<file path="config.mk">
export PLATFORM = asap7
export DESIGN_NAME = ls1u_dbus_responder_flat
export DESIGN_NICKNAME = d
export VERILOG_FILES = /design/src/rtl/ls1u_bus_pkg.sv /design/src/rtl/ls1u_dbus_responder_if.sv /design/src/rtl/ls1u_ws_counter.sv /design/src/rtl/ls1u_dbus_responder.sv /design/src/flat_wrapper.sv
export SDC_FILE = /design/constraint.sdc
export NUM_CORES = 1
export LEC_CHECK = 0
export ABC_AREA = 1
export CAP_MARGIN = 15
export CORE_UTILIZATION = 35
export CORNER = WC
export CTS_CLUSTER_DIAMETER = 25
export DETAILED_ROUTE_END_ITERATION = 8
export DONT_BUFFER_PORTS = 1
export SYNTH_ARGS = -nofsm -noshare
export SYNTH_HDL_FRONTEND = slang
export SYNTH_HIERARCHICAL = 1
export SYNTH_MINIMUM_KEEP_SIZE = 0
export SYNTH_SLANG_ARGS = --single-unit
</file>
<file path="constraint.sdc">
# times in ps, capacitances in fF
create_clock -name clk -period 970 [get_ports clk]
set_input_delay 145.5 -clock clk [delete_from_list [all_inputs] [get_ports clk]]
set_output_delay 145.5 -clock clk [all_outputs]
set_load 2 [all_outputs]
</file>
<file path="src/rtl/ls1u_bus_pkg.sv">
// Shared LS1u bus-responder types: FSM state and op encodings, default wait states.
package ls1u_bus_pkg;

  typedef enum logic [1:0] {
    IDLE   = 2'd0,
    ACCESS = 2'd1,
    ACK    = 2'd2
  } state_t;

  typedef enum logic {
    OP_RD = 1'b0,
    OP_WR = 1'b1
  } op_t;

  localparam int unsigned DEF_WS = 2;

endpackage

</file>
<file path="src/rtl/ls1u_dbus_responder_if.sv">
// LS1u CPU byte data bus: CPU drives master, the memory responder sits on slave.
interface ls1u_dbus_responder_if #(
  parameter int unsigned AW = 24
);
  logic [AW-1:0] daddr;
  logic          dread;
  logic          dwrite;
  logic [7:0]    ddata_o;
  logic [7:0]    ddata_i;
  logic          WAIT_DATA;

  modport master (
    output daddr, dread, dwrite, ddata_o,
    input  ddata_i, WAIT_DATA
  );

  modport slave (
    input  daddr, dread, dwrite, ddata_o,
    output ddata_i, WAIT_DATA
  );
endinterface

</file>
<file path="src/rtl/ls1u_ws_counter.sv">
// Wait-state down-counter: load, decrement-to-zero (saturating), zero flag.
module ls1u_ws_counter #(
  parameter int unsigned CNT_W = 4
) (
  input  logic             clk,
  input  logic             rst_n,
  input  logic             load,
  input  logic [CNT_W-1:0] load_val,
  input  logic             dec,
  output logic [CNT_W-1:0] cnt,
  output logic             zero
);

  always_ff @(posedge clk or negedge rst_n) begin
    if (!rst_n) begin
      cnt <= '0;
    end else if (load) begin
      cnt <= load_val;
    end else if (dec && (cnt != '0)) begin
      cnt <= cnt - 1'b1;
    end
  end

  assign zero = (cnt == '0);

endmodule

</file>
<file path="src/rtl/ls1u_dbus_responder.sv">
// LS1u data-bus responder: turns CPU byte requests into timed async SRAM/flash cycles.
// Optional macro LS1U_DBUS_MEM_RDY_EN adds mem_rdy to stretch ACCESS until the device is ready.
module ls1u_dbus_responder
  import ls1u_bus_pkg::*;
#(
  parameter int unsigned AW    = 24,
  parameter int unsigned RD_WS = DEF_WS,
  parameter int unsigned WR_WS = 1,
  parameter int unsigned CNT_W = 4
) (
  input  logic                   clk,
  input  logic                   rst,
  ls1u_dbus_responder_if.slave   cpu,
  output logic [AW-1:0]          mem_addr,
  output logic [7:0]             mem_dq_o,
  output logic                   mem_dq_oe,
  input  logic [7:0]             mem_dq_i,
`ifdef LS1U_DBUS_MEM_RDY_EN
  input  logic                   mem_rdy,
`endif
  output logic                   mem_ce_n,
  output logic                   mem_oe_n,
  output logic                   mem_we_n
);

  state_t           state, state_nxt;
  op_t              op;
  logic             req;
  logic             exit_ok;
  logic             cnt_load, cnt_dec, cnt_zero;
  logic [CNT_W-1:0] cnt;
  logic [CNT_W-1:0] ws_load;
  logic             latch, capture;
  logic             ce_n_nxt, oe_n_nxt, we_n_nxt, dq_oe_nxt;
  logic [7:0]       ddata_q;

  assign req           = cpu.dread | cpu.dwrite;
  assign cpu.WAIT_DATA = req & (state != ACK);
  assign cpu.ddata_i   = ddata_q;
  assign ws_load       = cpu.dwrite ? CNT_W'(WR_WS) : CNT_W'(RD_WS);

`ifdef LS1U_DBUS_MEM_RDY_EN
  assign exit_ok = cnt_zero & mem_rdy;
`else
  assign exit_ok = cnt_zero;
`endif

  ls1u_ws_counter #(
    .CNT_W(CNT_W)
  ) u_ws_counter (
    .clk      (clk),
    .rst_n    (rst),
    .load     (cnt_load),
    .load_val (ws_load),
    .dec      (cnt_dec),
    .cnt      (cnt),
    .zero     (cnt_zero)
  );

  always_ff @(posedge clk or negedge rst) begin
    if (!rst) state <= IDLE;
    else      state <= state_nxt;
  end

  // Strobes are computed for the next cycle and registered so the pads never glitch;
  // every default is the inactive level, so abort and ACK exit simply fall through.
  always_comb begin
    state_nxt = state;
    cnt_load  = 1'b0;
    cnt_dec   = 1'b0;
    latch     = 1'b0;
    capture   = 1'b0;
    ce_n_nxt  = 1'b1;
    oe_n_nxt  = 1'b1;
    we_n_nxt  = 1'b1;
    dq_oe_nxt = 1'b0;
    case (state)
      IDLE: begin
        if (req) begin
          state_nxt = ACCESS;
          cnt_load  = 1'b1;
          latch     = 1'b1;
          ce_n_nxt  = 1'b0;
          if (cpu.dwrite) begin
            we_n_nxt  = 1'b0;
            dq_oe_nxt = 1'b1;
          end else begin
            oe_n_nxt  = 1'b0;
          end
        end
      end
      ACCESS: begin
        if (!req) begin
          state_nxt = IDLE;
        end else if (exit_ok) begin
          state_nxt = ACK;
          capture   = (op == OP_RD);
          dq_oe_nxt = (op == OP_WR);
        end else begin
          cnt_dec   = 1'b1;
          ce_n_nxt  = 1'b0;
          oe_n_nxt  = (op == OP_WR);
          we_n_nxt  = (op == OP_RD);
          dq_oe_nxt = (op == OP_WR);
        end
      end
      ACK:     state_nxt = IDLE;
      default: state_nxt = IDLE;
    endcase
  end

  always_ff @(posedge clk or negedge rst) begin
    if (!rst) begin
      op        <= OP_RD;
      mem_addr  <= '0;
      mem_dq_o  <= '0;
      ddata_q   <= '0;
      mem_ce_n  <= 1'b1;
      mem_oe_n  <= 1'b1;
      mem_we_n  <= 1'b1;
      mem_dq_oe <= 1'b0;
    end else begin
      if (latch) begin
        mem_addr <= cpu.daddr;
        mem_dq_o <= cpu.ddata_o;
        op       <= cpu.dwrite ? OP_WR : OP_RD;
      end
      if (capture) ddata_q <= mem_dq_i;
      mem_ce_n  <= ce_n_nxt;
      mem_oe_n  <= oe_n_nxt;
      mem_we_n  <= we_n_nxt;
      mem_dq_oe <= dq_oe_nxt;
    end
  end

endmodule

</file>
<file path="src/flat_wrapper.sv">
// flat-port wrapper written by rule: the top's interface ports become plain ports
module ls1u_dbus_responder_flat import ls1u_bus_pkg::*;
#(
  parameter int unsigned AW    = 24,
  parameter int unsigned RD_WS = DEF_WS,
  parameter int unsigned WR_WS = 1,
  parameter int unsigned CNT_W = 4
)
  (clk, rst, mem_addr, mem_dq_o, mem_dq_oe, mem_dq_i, mem_ce_n, mem_oe_n, mem_we_n, cpu_daddr, cpu_dread, cpu_dwrite, cpu_ddata_o, cpu_ddata_i, cpu_WAIT_DATA);
  ls1u_dbus_responder_if #(.AW(AW)) cpu_i ();
  input  logic clk;
  input  logic rst;
  output logic [AW-1:0] mem_addr;
  output logic [7:0] mem_dq_o;
  output logic mem_dq_oe;
  input  logic [7:0] mem_dq_i;
  output logic mem_ce_n;
  output logic mem_oe_n;
  output logic mem_we_n;
  input wire logic [$bits(cpu_i.daddr)-1:0] cpu_daddr;
  input wire logic [$bits(cpu_i.dread)-1:0] cpu_dread;
  input wire logic [$bits(cpu_i.dwrite)-1:0] cpu_dwrite;
  input wire logic [$bits(cpu_i.ddata_o)-1:0] cpu_ddata_o;
  output wire logic [$bits(cpu_i.ddata_i)-1:0] cpu_ddata_i;
  output wire logic [$bits(cpu_i.WAIT_DATA)-1:0] cpu_WAIT_DATA;
  assign cpu_i.daddr = cpu_daddr;
  assign cpu_i.dread = cpu_dread;
  assign cpu_i.dwrite = cpu_dwrite;
  assign cpu_i.ddata_o = cpu_ddata_o;
  assign cpu_ddata_i = cpu_i.ddata_i;
  assign cpu_WAIT_DATA = cpu_i.WAIT_DATA;
  ls1u_dbus_responder #(.AW(AW), .RD_WS(RD_WS), .WR_WS(WR_WS), .CNT_W(CNT_W)) u_core (.clk(clk), .rst(rst), .cpu(cpu_i), .mem_addr(mem_addr), .mem_dq_o(mem_dq_o), .mem_dq_oe(mem_dq_oe), .mem_dq_i(mem_dq_i), .mem_ce_n(mem_ce_n), .mem_oe_n(mem_oe_n), .mem_we_n(mem_we_n));
endmodule
</file>
<file path="asap7_excerpts/config.mk">
# From asap7/config.mk (excerpt)
# A value set with ?= is a default, which the design's own settings replace.
export DONT_USE_CELLS          = *x1p*_ASAP7* *xp*_ASAP7*
export DONT_USE_CELLS          += SDF* ICG*
export IO_PLACER_H             ?= M4
export IO_PLACER_V             ?= M5
export MIN_ROUTING_LAYER       ?= M2
export MIN_CLK_ROUTING_LAYER   ?= M4
export MAX_ROUTING_LAYER       ?= M7
</file>
<file path="asap7_excerpts/tech.lef">
# From asap7/lef/asap7_tech_1x_201209.lef (excerpt)
LAYER M1
  TYPE ROUTING ;
  DIRECTION VERTICAL ;
  PITCH 0.036 ;
  WIDTH 0.018 ;
END M1
LAYER M2
  TYPE ROUTING ;
  DIRECTION HORIZONTAL ;
  WIDTH 0.018 ;
  PITCH 0.045 0.036 ;
END M2
LAYER M3
  TYPE ROUTING ;
  DIRECTION VERTICAL ;
  PITCH 0.036 ;
  WIDTH 0.018 ;
END M3
LAYER M4
  TYPE ROUTING ;
  DIRECTION HORIZONTAL ;
  PITCH 0.048 ;
  WIDTH 0.024 ;
END M4
LAYER M5
  TYPE ROUTING ;
  DIRECTION VERTICAL ;
  PITCH 0.048 ;
  WIDTH 0.024 ;
END M5
LAYER M6
  TYPE ROUTING ;
  DIRECTION HORIZONTAL ;
  PITCH 0.064 ;
  WIDTH 0.032 ;
END M6
LAYER M7
  TYPE ROUTING ;
  DIRECTION VERTICAL ;
  PITCH 0.064 ;
  WIDTH 0.032 ;
  TYPE ROUTING ;
  DIRECTION VERTICAL ;
END M7
# From asap7/lef/asap7sc7p5t_28_R_1x_220121a.lef (excerpt)
SITE asap7sc7p5t
  CLASS CORE ;
  SIZE 0.054 BY 0.270 ;
END asap7sc7p5t
</file>
<file path="asap7_excerpts/setRC.tcl">
# From asap7/setRC.tcl (excerpt)
# Resistance in kohm and capacitance in fF, per um of wire. Final timing uses extracted values instead.
set_layer_rc -layer M2 -resistance 4.62311E-02 -capacitance 1.84542E-01
set_layer_rc -layer M3 -resistance 3.63251E-02 -capacitance 1.53955E-01
set_layer_rc -layer M4 -resistance 2.03083E-02 -capacitance 1.89434E-01
set_layer_rc -layer M5 -resistance 1.93005E-02 -capacitance 1.71593E-01
set_layer_rc -layer M6 -resistance 1.18619E-02 -capacitance 1.76146E-01
set_layer_rc -layer M7 -resistance 1.25311E-02 -capacitance 1.47030E-01
set_wire_rc -signal -resistance 3.23151E-02 -capacitance 1.73323E-01
set_wire_rc -clock -resistance 5.13971E-02 -capacitance 1.44549E-01
</file>
<file path="asap7_excerpts/cells.lib">
/* An excerpt, not the whole library; the values are those that the flow read. It holds, for a
   selection of cell families, the type with the most instances after synthesis of the first run. It
   also covers part of the worst setup path after layout of the first run. Some of that path's arcs
   have their delay table, with only the index points near the path's slews and loads. Where several
   tables fit an arc's edges, the slowest sets its delay; tables that set no delay on this path are
   left out. The other tables are samples, cut to their first index points. All files have the units
   and conditions of the first. Other cells, attributes and tables are omitted. */
/* asap7/lib/NLDM/asap7sc7p5t_INVBUF_RVT_SS_nldm_220122.lib.gz */
library (asap7sc7p5t_INVBUF_RVT_SS_nldm_211120) {
  delay_model : table_lookup;
  capacitive_load_unit (1,ff);
  leakage_power_unit : "1pW";
  time_unit : "1ps";
  voltage_unit : "1V";
  nom_temperature : 100;
  nom_voltage : 0.63;
  operating_conditions (PVT_0P63V_100C) {
    process : 1;
    temperature : 100;
    voltage : 0.63;
  }
  lu_table_template (delay_template_7x7_x1) {
    variable_1 : input_net_transition;
    variable_2 : total_output_net_capacitance;
  }
  cell (BUFx3_ASAP7_75t_R) {
    area : 0.08748;
    pin (Y) {
      direction : output;
      function : "A";
      max_capacitance : 92.16;
      timing () {
        related_pin : "A";
        timing_sense : positive_unate;
        timing_type : combinational;
        cell_rise (delay_template_7x7_x1) {
          index_1 ("160, 320");
          index_2 ("23.04, 46.08, 92.16");
          values ( \
            "105.991, 155.123, 253.688", \
            "125.284, 174.562, 273.628" \
          );
        }
      }
    }
    pin (A) {
      direction : input;
      capacitance : 0.587707;
    }
  }
  cell (INVx1_ASAP7_75t_R) {
    area : 0.04374;
    leakage_power () {
      value : 707.158;
    }
    pin (Y) {
      direction : output;
      function : "!A";
      max_capacitance : 46.08;
    }
    pin (A) {
      direction : input;
      capacitance : 0.578766;
    }
  }
}
/* asap7/lib/NLDM/asap7sc7p5t_OA_RVT_SS_nldm_211120.lib.gz */
library (asap7sc7p5t_OA_RVT_SS_nldm_211120) {
  lu_table_template (delay_template_7x7_x1) {
    variable_1 : input_net_transition;
    variable_2 : total_output_net_capacitance;
  }
  power_lut_template (power_template_7x7_x1) {
    variable_1 : input_transition_time;
    variable_2 : total_output_net_capacitance;
  }
  cell (OAI21x1_ASAP7_75t_R) {
    area : 0.11664;
    leakage_power () {
      value : 1909.21;
    }
    pin (Y) {
      direction : output;
      function : "(!A1 * !A2) + (!B)";
      max_capacitance : 46.08;
      timing () {
        related_pin : "B";
        timing_sense : negative_unate;
        timing_type : combinational;
        when : "(!A1 * A2)";
        cell_rise (delay_template_7x7_x1) {
          index_1 ("40, 80");
          index_2 ("0.72, 1.44");
          values ( \
            "17.3281, 21.4782", \
            "22.5273, 28.4069" \
          );
        }
      }
      internal_power () {
        related_pin : "B";
        when : "(!A1 * A2)";
        rise_power (power_template_7x7_x1) {
          index_1 ("5, 10");
          index_2 ("0.72, 1.44, 2.88");
          values ( \
            "0.260313, 0.26357, 0.266428", \
            "0.255686, 0.258936, 0.263544" \
          );
        }
      }
    }
    pin (A1) {
      direction : input;
      capacitance : 1.02824;
    }
    pin (A2) {
      direction : input;
      capacitance : 0.874367;
    }
    pin (B) {
      direction : input;
      capacitance : 1.16756;
    }
  }
}
/* asap7/lib/NLDM/asap7sc7p5t_SEQ_RVT_SS_nldm_220123.lib */
library (asap7sc7p5t_SEQ_RVT_SS_nldm_220123) {
  lu_table_template (delay_template_7x7) {
    variable_1 : input_net_transition;
    variable_2 : total_output_net_capacitance;
  }
  power_lut_template (passive_power_template_7x1) {
    variable_1 : input_transition_time;
  }
  cell (DFFASRHQNx1_ASAP7_75t_R) {
    area : 0.37908;
    leakage_power () {
      value : 4004.39;
    }
    pin (QN) {
      direction : output;
      function : "IQN";
      max_capacitance : 46.08;
      timing () {
        related_pin : "CLK";
        timing_sense : non_unate;
        timing_type : rising_edge;
        cell_rise (delay_template_7x7) {
          index_1 ("40, 80");
          index_2 ("2.88, 5.76");
          values ( \
            "109.524, 131.846", \
            "120.426, 142.748" \
          );
        }
      }
    }
    pin (CLK) {
      direction : input;
      capacitance : 0.433982;
      internal_power () {
        when : "(!D * !RESETN * !SETN * !QN)";
        rise_power (passive_power_template_7x1) {
          index_1 ("5, 10, 20");
          values ( \
            "0.212268, 0.210696, 0.208206" \
          );
        }
      }
    }
    pin (D) {
      direction : input;
      capacitance : 0.527811;
    }
    pin (RESETN) {
      direction : input;
      capacitance : 0.704025;
    }
    pin (SETN) {
      direction : input;
      capacitance : 1.02641;
    }
    ff (IQN,IQNN) {
      clear : "!SETN";
      clocked_on : "CLK";
      next_state : "!D";
      preset : "!RESETN";
    }
  }
}
/* asap7/lib/NLDM/asap7sc7p5t_SIMPLE_RVT_SS_nldm_211120.lib.gz */
library (asap7sc7p5t_SIMPLE_RVT_SS_nldm_211120) {
  lu_table_template (delay_template_7x7_x1) {
    variable_1 : input_net_transition;
    variable_2 : total_output_net_capacitance;
  }
  cell (NAND2x1_ASAP7_75t_R) {
    area : 0.08748;
    pin (Y) {
      direction : output;
      function : "(!A) + (!B)";
      max_capacitance : 46.08;
      timing () {
        related_pin : "B";
        timing_sense : negative_unate;
        timing_type : combinational;
        cell_fall (delay_template_7x7_x1) {
          index_1 ("160, 320");
          index_2 ("0.72, 1.44");
          values ( \
            "28.3729, 38.0318", \
            "34.65, 47.8183" \
          );
        }
      }
    }
    pin (A) {
      direction : input;
      capacitance : 0.924899;
    }
    pin (B) {
      direction : input;
      capacitance : 0.924444;
    }
  }
  cell (NAND2x2_ASAP7_75t_R) {
    area : 0.1458;
    pin (Y) {
      direction : output;
      function : "(!A) + (!B)";
      max_capacitance : 92.16;
      timing () {
        related_pin : "A";
        timing_sense : negative_unate;
        timing_type : combinational;
        cell_fall (delay_template_7x7_x1) {
          index_1 ("80, 160");
          index_2 ("1.44, 2.88, 5.76");
          values ( \
            "22.9801, 28.4405, 37.457", \
            "28.4768, 36.2858, 48.2691" \
          );
        }
      }
    }
    pin (A) {
      direction : input;
      capacitance : 1.79122;
    }
    pin (B) {
      direction : input;
      capacitance : 1.91095;
    }
  }
  cell (NOR2x2_ASAP7_75t_R) {
    area : 0.1458;
    pin (Y) {
      direction : output;
      function : "(!A * !B)";
      max_capacitance : 92.16;
      timing () {
        related_pin : "A";
        timing_sense : negative_unate;
        timing_type : combinational;
        cell_rise (delay_template_7x7_x1) {
          index_1 ("10, 20, 40");
          index_2 ("23.04, 46.08");
          values ( \
            "84.4454, 157.737", \
            "87.362, 160.612", \
            "92.4394, 165.945" \
          );
        }
      }
    }
    pin (A) {
      direction : input;
      capacitance : 1.81013;
    }
    pin (B) {
      direction : input;
      capacitance : 1.92722;
    }
  }
}
</file>
======== Use of the excerpt's cells after synthesis of the first run ========
cells by type
  library cell      number  area (µm²)
  INVx1             61      2.668
  OAI21x1           57      6.648
  DFFASRHQNx1       51      19.333
  NAND2x1           38      3.324
  NOR2x2            5       0.729
  NAND2x2           4       0.583
  BUFx3             3       0.262
  other types (18)  35      3.674
  all cells         254     37.223

======== Worst setup path after layout of the first run, arc by arc ========
Loads are pin plus wire capacitance. Wire resistance can move a delay away from a plain table lookup.
start of the path
  path kind ............................... register -> register
  clock arrival at the launching flip-flop .. 85.4 ps
arc by arc
  library cell  arc        edges         wire delay to the input (ps)  input slew (ps)  load capacitance (fF)  arc delay (ps)
  DFFASRHQNx1   CLK to QN  rise to rise  0.0                           68.5             5.66                   138.4
  NAND2x2       A to Y     rise to fall  0.8                           102.0            2.91                   30.6
  NOR2x2        A to Y     fall to rise  0.2                           37.3             31.05                  110.4
  BUFx3         A to Y     rise to rise  10.4                          244.4            43.88                  150.1
  NAND2x1       B to Y     rise to fall  20.5                          242.2            1.35                   41.6
  OAI21x1       B to Y     fall to rise  0.2                           57.7             0.59                   18.7
end of the path
  arrival time ............................ 607.3 ps
  required time ........................... 1,022.9 ps
  slack ................................... 415.5 ps

==> results of run 1 <==
worst max-delay path, stage by stage (launching register included):
cell and delay [ps]:
DFFASRHQNx1 138, NAND2x2 31, NOR2x2 110, BUFx3 150, NAND2x1 42, OAI21x1 19
layer usage:
| metal | track usage | up-vias | part of all wire |
|---|---|---|---|
| M7 | 0 | - | 0 |
| M6 | 0 | 0 | 0 |
| M5 | 0.0352 | 0 | 0.095 |
| M4 | 0.0199 | 58 | 0.087 |
| M3 | 0.0941 | 116 | 0.45 |
| M2 | 0.113 | 1115 | 0.37 |
| M1 | - | 803 | - |
area by class of cell:
class | instances | area, um2 | area share
well taps | 74 | 2.16 | 0.0519
repair buffers | 5 | 0.379 | 0.00912
clock inverters | 1 | 0.0875 | 0.00211
clock buffers | 7 | 0.642 | 0.0154
tie cells | 53 | 2.32 | 0.0558
multi-input cells | 127 | 13.8 | 0.332
inverters | 63 | 2.84 | 0.0684
flip-flops and latches | 51 | 19.3 | 0.465
registers in the layout (all words and copies together), names as in the netlist:
name	cells
u_core/mem_dq_oe	1
u_core/mem_dq_o	8
u_core/op	1
u_core/mem_addr	24
u_core/cpu.ddata_i	8
u_core/mem_oe_n	1
u_core/state	2
u_core/mem_ce_n	1
u_core/u_ws_counter/cnt	4
u_core/mem_we_n	1
worst paths after layout:
kind | slack, ps | start | to
hold reg to reg | 79 | u_core/mem_addr[7] | u_core/mem_addr[7]
max in group asynchronous | 882 | rst | u_core/mem_ce_n
hold / removal | 14 | rst | u_core/mem_addr[22]
min in group clk | 45 | mem_dq_i[5] | u_core/cpu.ddata_i[5]
setup / recovery | 416 | u_core/state[1] | u_core/mem_addr[23]
setup reg to reg | 416 | u_core/state[1] | u_core/mem_addr[23]
power groups by stage:
stage	combinational (mW)	clock (mW)	sequential [mW]
final	0.103	0.0238	0.101
after global routing	0.110	0.0259	0.103
after CTS	0.105	0.0251	0.101
after detailed placement	0.104	0	0.103
after global placement	0.103	0	0.103
after floorplan	0.0999	0	0.101
timing repair:
| action | in CTS | in global routing |
|---|---|---|
| setup endpoints to repair | 0 | 0 |
| hold buffers | 2 | 2 |
| endpoints found under the hold margin | 2 | 2 |
stage by stage:
step	area, um2	setup WS (ps)	cells	utilization
after floorplan	39.3	511	302	-
after global placement	40.5	411	369	0.395
after detailed placement	40.5	405	369	0.395
after CTS	41.4	421	379	0.404
after global routing	41.6	390	381	0.405
final	41.6	416	381	0.405
==> results.yml, run 1 <==
pwr:
  pwr-share-seq: 0.444
  switchingPower_mw: 0.102
  p_comb_frac: 0.451
  p_int_mw: 0.125
  vdd_drop_max_mv: 1.53
  pwr-share-clk: 0.105
  power.leakage_nw: 306
  p_total_mw: 0.228
  swShare: 0.449
  p_per_area_mw_per_mm2: 5480
cts:
  cts_setup_buffers: 0
  cts.path.max_buffers: 2
  clk_pin_slew_ps: 69
  worstSkewPairLatency_ps: 85
  cts_resized: 0
  cts_tree: "built"
  cts-root-buf: "BUFx2"
  cts_buffers: 5
  clkSinkCount: 51
  htreeDepth: 2
place:
  numPortBuffers: 0
  gp_congestion: 0.526
  hpwl_um: 470
final_layout:
  final_cell_mix: "INVx1, OAI21x1, DFFASRHQNx1, TIEHIx1, NAND2x1"
  nets: 350
  drive_above_1_share: 0.107
  antenna_cells: 0
  final_common_cell: "INVx1"
  area_growth_pct: 11.9
  fillers: 544
global_routing:
  globalRoute.totalOverflow: 0
  grt_max_degree: 51
  grt_pass1_vias: 2118
  grt_first_pass_wirelength_um: 1010
  grt.total_usage: 0.0527
flow_run:
  cap_violations: 0
detailed_routing:
  antenna_left: 0
  drt_pass1_iterations: 4
  vias: 2092
  dr_wl_m4_um: 54
  wl_m2_um: 230
  drc: 0
  dr_wl_m3_um: 280
  drt_iter0_markers: 30
  routed_wl_um: 624
  wl_per_cell_um: 1.64
  avgViaCountPerCell: 5.49
sta:
  tightest_slew_ps: 246
  post-route-min-period_ps: 554
  fin_crit_sh: 0.572
  tns_ps: 0
  rsz0062_at_grt: "false"
  setup_viol: 0
  max_slew_margin: 0.232
  hold_ws_ps: 13.6
  fin_skew_ps: 8.52
  hold_violations: 0
  timing.fmax_ghz: 1.80
  slew_viol_final: 0
floorplan:
  pin_count: 89
  die_height_um: 12.3
  core.rowCount: 37
  die_w_um: 12.3
  core_um2: 102
  die-area_um2: 151
  start_util: 0.362
min_path:
  hold_class: "input pin to asynchronous set/reset pin"
critical_path:
  cp-end-kind: "register"
  reg2reg_depth: 5
  startpoint_type: "register"
  crit_type: "register to register"
  cp_max_fo: 44
  crit_required_ps: 1023
  critical_path_arrival_ps: 607
synthesis:
  avgSynthCellArea_um2: 0.147
  syn_area_um2: 37.1
  postSynthCellCount: 252
  yosys_warnings: 34
outcome:
  status: "finished, final reports clean"
Note: power is estimated with default switching activity, not from simulation.
==> run 2: changes to the inputs <==
--- a/config.mk
+++ b/config.mk
@@ -5,7 +5,7 @@
 export SDC_FILE = /design/constraint.sdc
 export NUM_CORES = 1
 export LEC_CHECK = 0
-export ABC_AREA = 1
+export ABC_AREA = 0
 export CAP_MARGIN = 15
 export CORE_UTILIZATION = 35
 export CORNER = WC
==> constraint.sdc (replaced) <==
# times in ps, capacitances in fF
create_clock -name clk -period 510 [get_ports clk]
set_input_delay 76.5 -clock clk [delete_from_list [all_inputs] [get_ports clk]]
set_output_delay 76.5 -clock clk [all_outputs]
set_load 2 [all_outputs]
==> run 2 against run 1 <==
Effect of this change:
- wire length is 5.8% higher
- clock power is 76% higher
- synthesized area is 4.5% lower
- combinational power is 94% higher
- sequential power is 86% higher
==> results.yml, run 2 <==
pwr:
  power.leakage_nw: 338
  vdd_drop_max_mv: 2.76
  p_per_area_mw_per_mm2: 9950
synthesis:
  synth_most_common_cell: "INVx1"
  avgSynthCellArea_um2: 0.147
  synth_area_leaders: "DFFASRHQNx1, NOR2x1, INVx1"
  synth_common_cells: "INVx1, DFFASRHQNx1, NOR2x1"
  synth_flop_cell: "DFFASRHQNx1"
  yosys_warnings: 34
  synth_cell_types: 29
  async_flop_share: 1.00
  synth.top_cell.area_share: 0.545
  syn_area_um2: 35.5
  ys_seq_elements: 51
  ys_seq_area_frac: 0.545
  yosysTopAreaCell: "DFFASRHQNx1"
  postSynthCellCount: 241
cts:
  cts.path.max_buffers: 2
  clkSinkCount: 51
  cts_buffers: 5
  worstSkewPairLatency_ps: 89
  htreeDepth: 2
  clk_pin_slew_ps: 79
  cts_tree: "built"
  cts_setup_buffers: 0
  cts-root-buf: "BUFx2"
  cts_hold_buf: 38
place:
  hpwl_um: 458
  numPortBuffers: 0
  gp_congestion: 0.495
  place_area_um2: 37.9
final_layout:
  nets: 390
  regMostFlops: "u_core/mem_addr"
  postLayoutCoreUtil: 0.444
  final_common_cell: "BUFx2"
  fillers: 501
  antenna_cells: 0
  largest_reg_flops: 24
  final_cell_mix: "BUFx2, INVx1, DFFASRHQNx1, TIEHIx1, NOR2x1"
  design_area_um2: 43.2
  area_growth_pct: 21.7
  drive_above_1_share: 0.294
floorplan:
  die_height_um: 12.1
  die_w_um: 12.1
  core_um2: 97.1
  die-area_um2: 146
  start_util: 0.365
  pin_count: 89
  core.rowCount: 36
sta:
  timing.fmax_ghz: 2.18
  rsz0062_at_grt: "false"
  tns_ps: 0
  fin_crit_sh: 0.899
  post-route-min-period_ps: 459
  hold_violations: 0
  max_slew_margin: 0.465
  fin_skew_ps: 11.1
  setup_viol: 0
  tightest_slew_ps: 171
  slew_viol_final: 0
detailed_routing:
  drc: 0
  routed_wl_um: 660
  drt_iter0_markers: 104
  vias: 2383
  antenna_left: 0
  drt_pass1_iterations: 3
  wl_per_cell_um: 1.58
  avgViaCountPerCell: 5.69
global_routing:
  grt_pass1_vias: 2191
  grt_first_pass_wirelength_um: 1050
  globalRoute.totalOverflow: 0
  grt.total_usage: 0.0550
  grt_max_degree: 52
critical_path:
  cp_max_fo: 11
  crit_type: "register to primary output"
  reg2reg_depth: 5
  critical_path_arrival_ps: 382
  crit_required_ps: 434
  cp-end-kind: "primary output"
  startpoint_type: "register"
min_path:
  hold_class: "input pin to asynchronous set/reset pin"
outcome:
  status: "finished, final reports clean"
flow_run:
  cap_violations: 0
==> run 2: cell type report <==
type	count	area (um2)	share of cell area
inverters	60	2.64	0.0611
well taps	72	2.10	0.0486
tie cells	53	2.32	0.0537
repair buffers	63	4.72	0.109
flip-flops and latches	51	19.3	0.448
multi-input cells	112	11.2	0.259
clock inverters	3	0.481	0.0111
clock buffers	5	0.365	0.00845
==> run 2: final timing paths <==
path | endpoint | from | slack (ps)
hold / removal | u_core/mem_addr[15] | rst | 6
setup / recovery | cpu_WAIT_DATA | u_core/state[0] | 51
hold reg to reg | u_core/cpu.ddata_i[3] | u_core/cpu.ddata_i[3] | 84
min in group clk | u_core/cpu.ddata_i[4] | mem_dq_i[4] | 8
setup reg to reg | u_core/mem_dq_o[1] | u_core/state[1] | 81
max in group asynchronous | u_core/mem_oe_n | rst | 429
==> run 2: through the flow <==
| stage | setup slack, ps | cells | hold slack, ps | total power, mW |
|---|---|---|---|---|
| after floorplan | 87.0 | 291 | 33.7 | 0.388 |
| after global placement | 115 | 352 | 39.9 | 0.380 |
| after detailed placement | 106 | 352 | 40.9 | 0.382 |
| after CTS | 48.4 | 398 | 0.360 | 0.431 |
| after global routing | 33.0 | 419 | 0.0507 | 0.449 |
| final | 51.3 | 419 | 5.71 | 0.430 |
==> run 2: cells by family (layout without fill, tap and decap cells) <==
| logic type | Yosys count | count (layout) | share of synthesized area |
|---|---|---|---|
| other cells | 3 | 53 | 0.00370 |
| compound gates | 59 | 59 | 0.175 |
| flops | 51 | 51 | 0.545 |
| buf+inv | 75 | 131 | 0.136 |
| simple gates | 53 | 53 | 0.141 |
==> run 2: report_power, final <==
group	switching, mW	internal, mW
sequential	0.0307	0.157
clock	0.0311	0.0110
combinational	0.112	0.0876
==> run 2: metal layers <==
layer	vias to the layer above	global-route usage	wire, um
M1	910	-	-
M2	1266	0.124	261
M3	151	0.0997	290
M4	56	0.0217	57
M5	0	0.0272	51
M6	0	0	0
M7	-	0	0
==> run 2: critical path: stages (launching register included) <==
cell         delay [ps]
DFFASRHQNx1         119
BUFx2                56
INVx1                58
OA22x2               60
==> run 3: changes to the inputs <==
--- a/config.mk
+++ b/config.mk
@@ -7,11 +7,14 @@
 export LEC_CHECK = 0
 export ABC_AREA = 0
 export CAP_MARGIN = 15
-export CORE_UTILIZATION = 35
+export CORE_ASPECT_RATIO = 0.9
+export CORE_UTILIZATION = 56
 export CORNER = WC
 export CTS_CLUSTER_DIAMETER = 25
 export DETAILED_ROUTE_END_ITERATION = 8
 export DONT_BUFFER_PORTS = 1
+export GPL_TIMING_DRIVEN = 0
+export PLACE_DENSITY = 0.77
 export SYNTH_ARGS = -nofsm -noshare
 export SYNTH_HDL_FRONTEND = slang
 export SYNTH_HIERARCHICAL = 1
==> run 3 against run 2 <==
Effect of this change:
- cell area rose by 0.10%
- die area shrank 32%
- first-iteration DRC count up 11%
- sequential share of layout area hardly changed
==> results.yml, run 3 (same netlist as run 2, synthesis figures left out) <==
pwr:
  swShare: 0.384
  vdd_drop_max_mv: 3.29
  power.leakage_nw: 375
  p_per_area_mw_per_mm2: 10700
  switchingPower_mw: 0.178
  pwr-share-seq: 0.404
  p_int_mw: 0.285
  p_comb_frac: 0.494
  pwr-share-clk: 0.102
critical_path:
  crit_buf_inv: 5
  cp_cell_sequence: "BUFx6f > AND4x2 > BUFx2 > OR3x1 > INVx1 > INVx1 > OA31x2 > AO32x1 > BUFx2"
  crit_required_ps: 569
  reg2reg_depth: 9
  cp-end-kind: "register"
  r2r_start: "u_core/u_ws_counter/cnt[0]"
  startpoint_type: "register"
  rr_endpoint: "u_core/u_ws_counter/cnt[1]"
  crit_slowest_cell: "DFFASRHQNx1"
  cp_max_fo: 10
  max_stage_delay_ps: 100
  reg2reg_slack_ps: 46
  crit_type: "register to register"
  critical_path_arrival_ps: 523
  critPathTopFamily: "buffers and inverters"
sta:
  max_slew_margin: 0.678
  slew_viol_final: 0
  timing.fmax_ghz: 2.16
  hold_violations: 0
  fin_skew_ps: 9.55
  rsz0062_at_grt: "false"
  fin_crit_sh: 0.910
  tns_ps: 0
  post-route-min-period_ps: 464
  tightest_slew_ps: 103
  setup_viol: 0
final_layout:
  fillers: 333
  final_cell_mix: "INVx1, BUFx2, DFFASRHQNx1, TIEHIx1, NOR2x1"
  final_common_cell: "INVx1"
  regMostFlops: "u_core/mem_addr"
  drive_above_1_share: 0.282
  area_growth_pct: 21.8
  largest_reg_flops: 24
  antenna_cells: 0
  nets: 384
  design_area_um2: 43.2
floorplan:
  die_height_um: 9.55
  die_w_um: 10.4
  die-area_um2: 99.2
  core_um2: 60.6
  start_util: 0.585
  core.rowCount: 27
  pin_count: 89
detailed_routing:
  antenna_left: 0
  drt_pass1_iterations: 3
  drt_iter0_markers: 115
  drc: 0
  vias: 2429
  wl_per_cell_um: 1.69
  avgViaCountPerCell: 6.15
  routed_wl_um: 666
cts:
  cts_tree: "built"
  worstSkewPairLatency_ps: 85
  cts-root-buf: "BUFx2"
  cts.path.max_buffers: 2
  clkSinkCount: 51
  cts_buffers: 5
  htreeDepth: 2
  clk_pin_slew_ps: 68
global_routing:
  grt_max_degree: 52
  grt.total_usage: 0.0842
  grt_first_pass_wirelength_um: 1060
  grt_pass1_vias: 2339
  globalRoute.totalOverflow: 0
place:
  numPortBuffers: 0
  hpwl_um: 471
  place_area_um2: 39.2
  gp_congestion: 0.530
min_path:
  worstHoldPathCells: 2
  hold_class: "input pin to register"
  hp-start: "cpu_ddata_o[3]"
  min_to: "u_core/mem_dq_o[3]"
flow_run:
  cap_violations: 0
outcome:
  status: "finished, final reports clean"
-- run 3: worst register-to-register path: cells and delay by family (launching register included) --
family / cells / stage delay (ps)
compound gates: 2 / 81
flops: 1 / 100
buf+inv: 5 / 165
simple gates: 2 / 93
-- run 3: worst max path at each step --
stage	end	slack, ps	depth (start not counted)	from
global route	u_core/u_ws_counter/cnt[1]	31	9	u_core/u_ws_counter/cnt[0]
global placement	u_core/u_ws_counter/cnt[1]	63	8	u_core/u_ws_counter/cnt[1]
floorplan	u_core/u_ws_counter/cnt[1]	87	9	u_core/u_ws_counter/cnt[0]
finish	u_core/u_ws_counter/cnt[1]	46	9	u_core/u_ws_counter/cnt[0]
CTS	u_core/u_ws_counter/cnt[1]	47	9	u_core/u_ws_counter/cnt[0]
detailed placement	u_core/u_ws_counter/cnt[1]	60	8	u_core/u_ws_counter/cnt[1]
-- run 3: layout make-up --
cell class,count,area (um2),area share
Sequential cell,51,19.3,0.448
Inverter,60,2.64,0.0611
Tap cell,54,1.57,0.0364
Clock inverter,1,0.0875,0.00202
Tie cell,53,2.32,0.0537
Multi-Input combinational cell,112,11.2,0.259
Timing Repair Buffer,42,3.16,0.0732
Buffer,15,2.17,0.0503
Clock buffer,7,0.714,0.0165
-- run 3: what timing repair did --
item / 4_1_cts / 5_1_grt
setup buffers: 0 / 0
endpoints found under the hold margin: 86 / 5
hold buffers: 37 / 5
-- run 3: metal layers --
| metal | routed length [um] | up-vias | track usage |
|---|---|---|---|
| M1 | - | 898 | - |
| M2 | 222 | 1274 | 0.168 |
| M3 | 313 | 197 | 0.169 |
| M4 | 74 | 60 | 0.0352 |
| M5 | 55 | 0 | 0.0426 |
| M6 | 0 | 0 | 0 |
| M7 | 0 | - | 0 |
-- run 3: power groups by stage --
stage	Clock [mW]	Sequential, mW	Combinational, mW
2_1_floorplan	0	0.186	0.202
3_3_place_gp	0	0.188	0.219
3_5_place_dp	0	0.190	0.222
4_1_cts	0.0479	0.187	0.228
5_1_grt	0.0506	0.190	0.240
6_report	0.0471	0.187	0.229
-- run 3: per-stage QoR --
step           hold WS, ps  power, mW  setup slack (ps)  std cells   util
6_report              9.81      0.463              46.0        395  0.713
4_1_cts               4.74      0.463              47.0        390  0.707
3_3_place_gp          40.0      0.408              62.9        345  0.647
5_1_grt              0.132      0.480              31.2        395  0.713
3_5_place_dp          40.4      0.411              59.6        345  0.647
2_1_floorplan         33.7      0.388              87.0        291      -
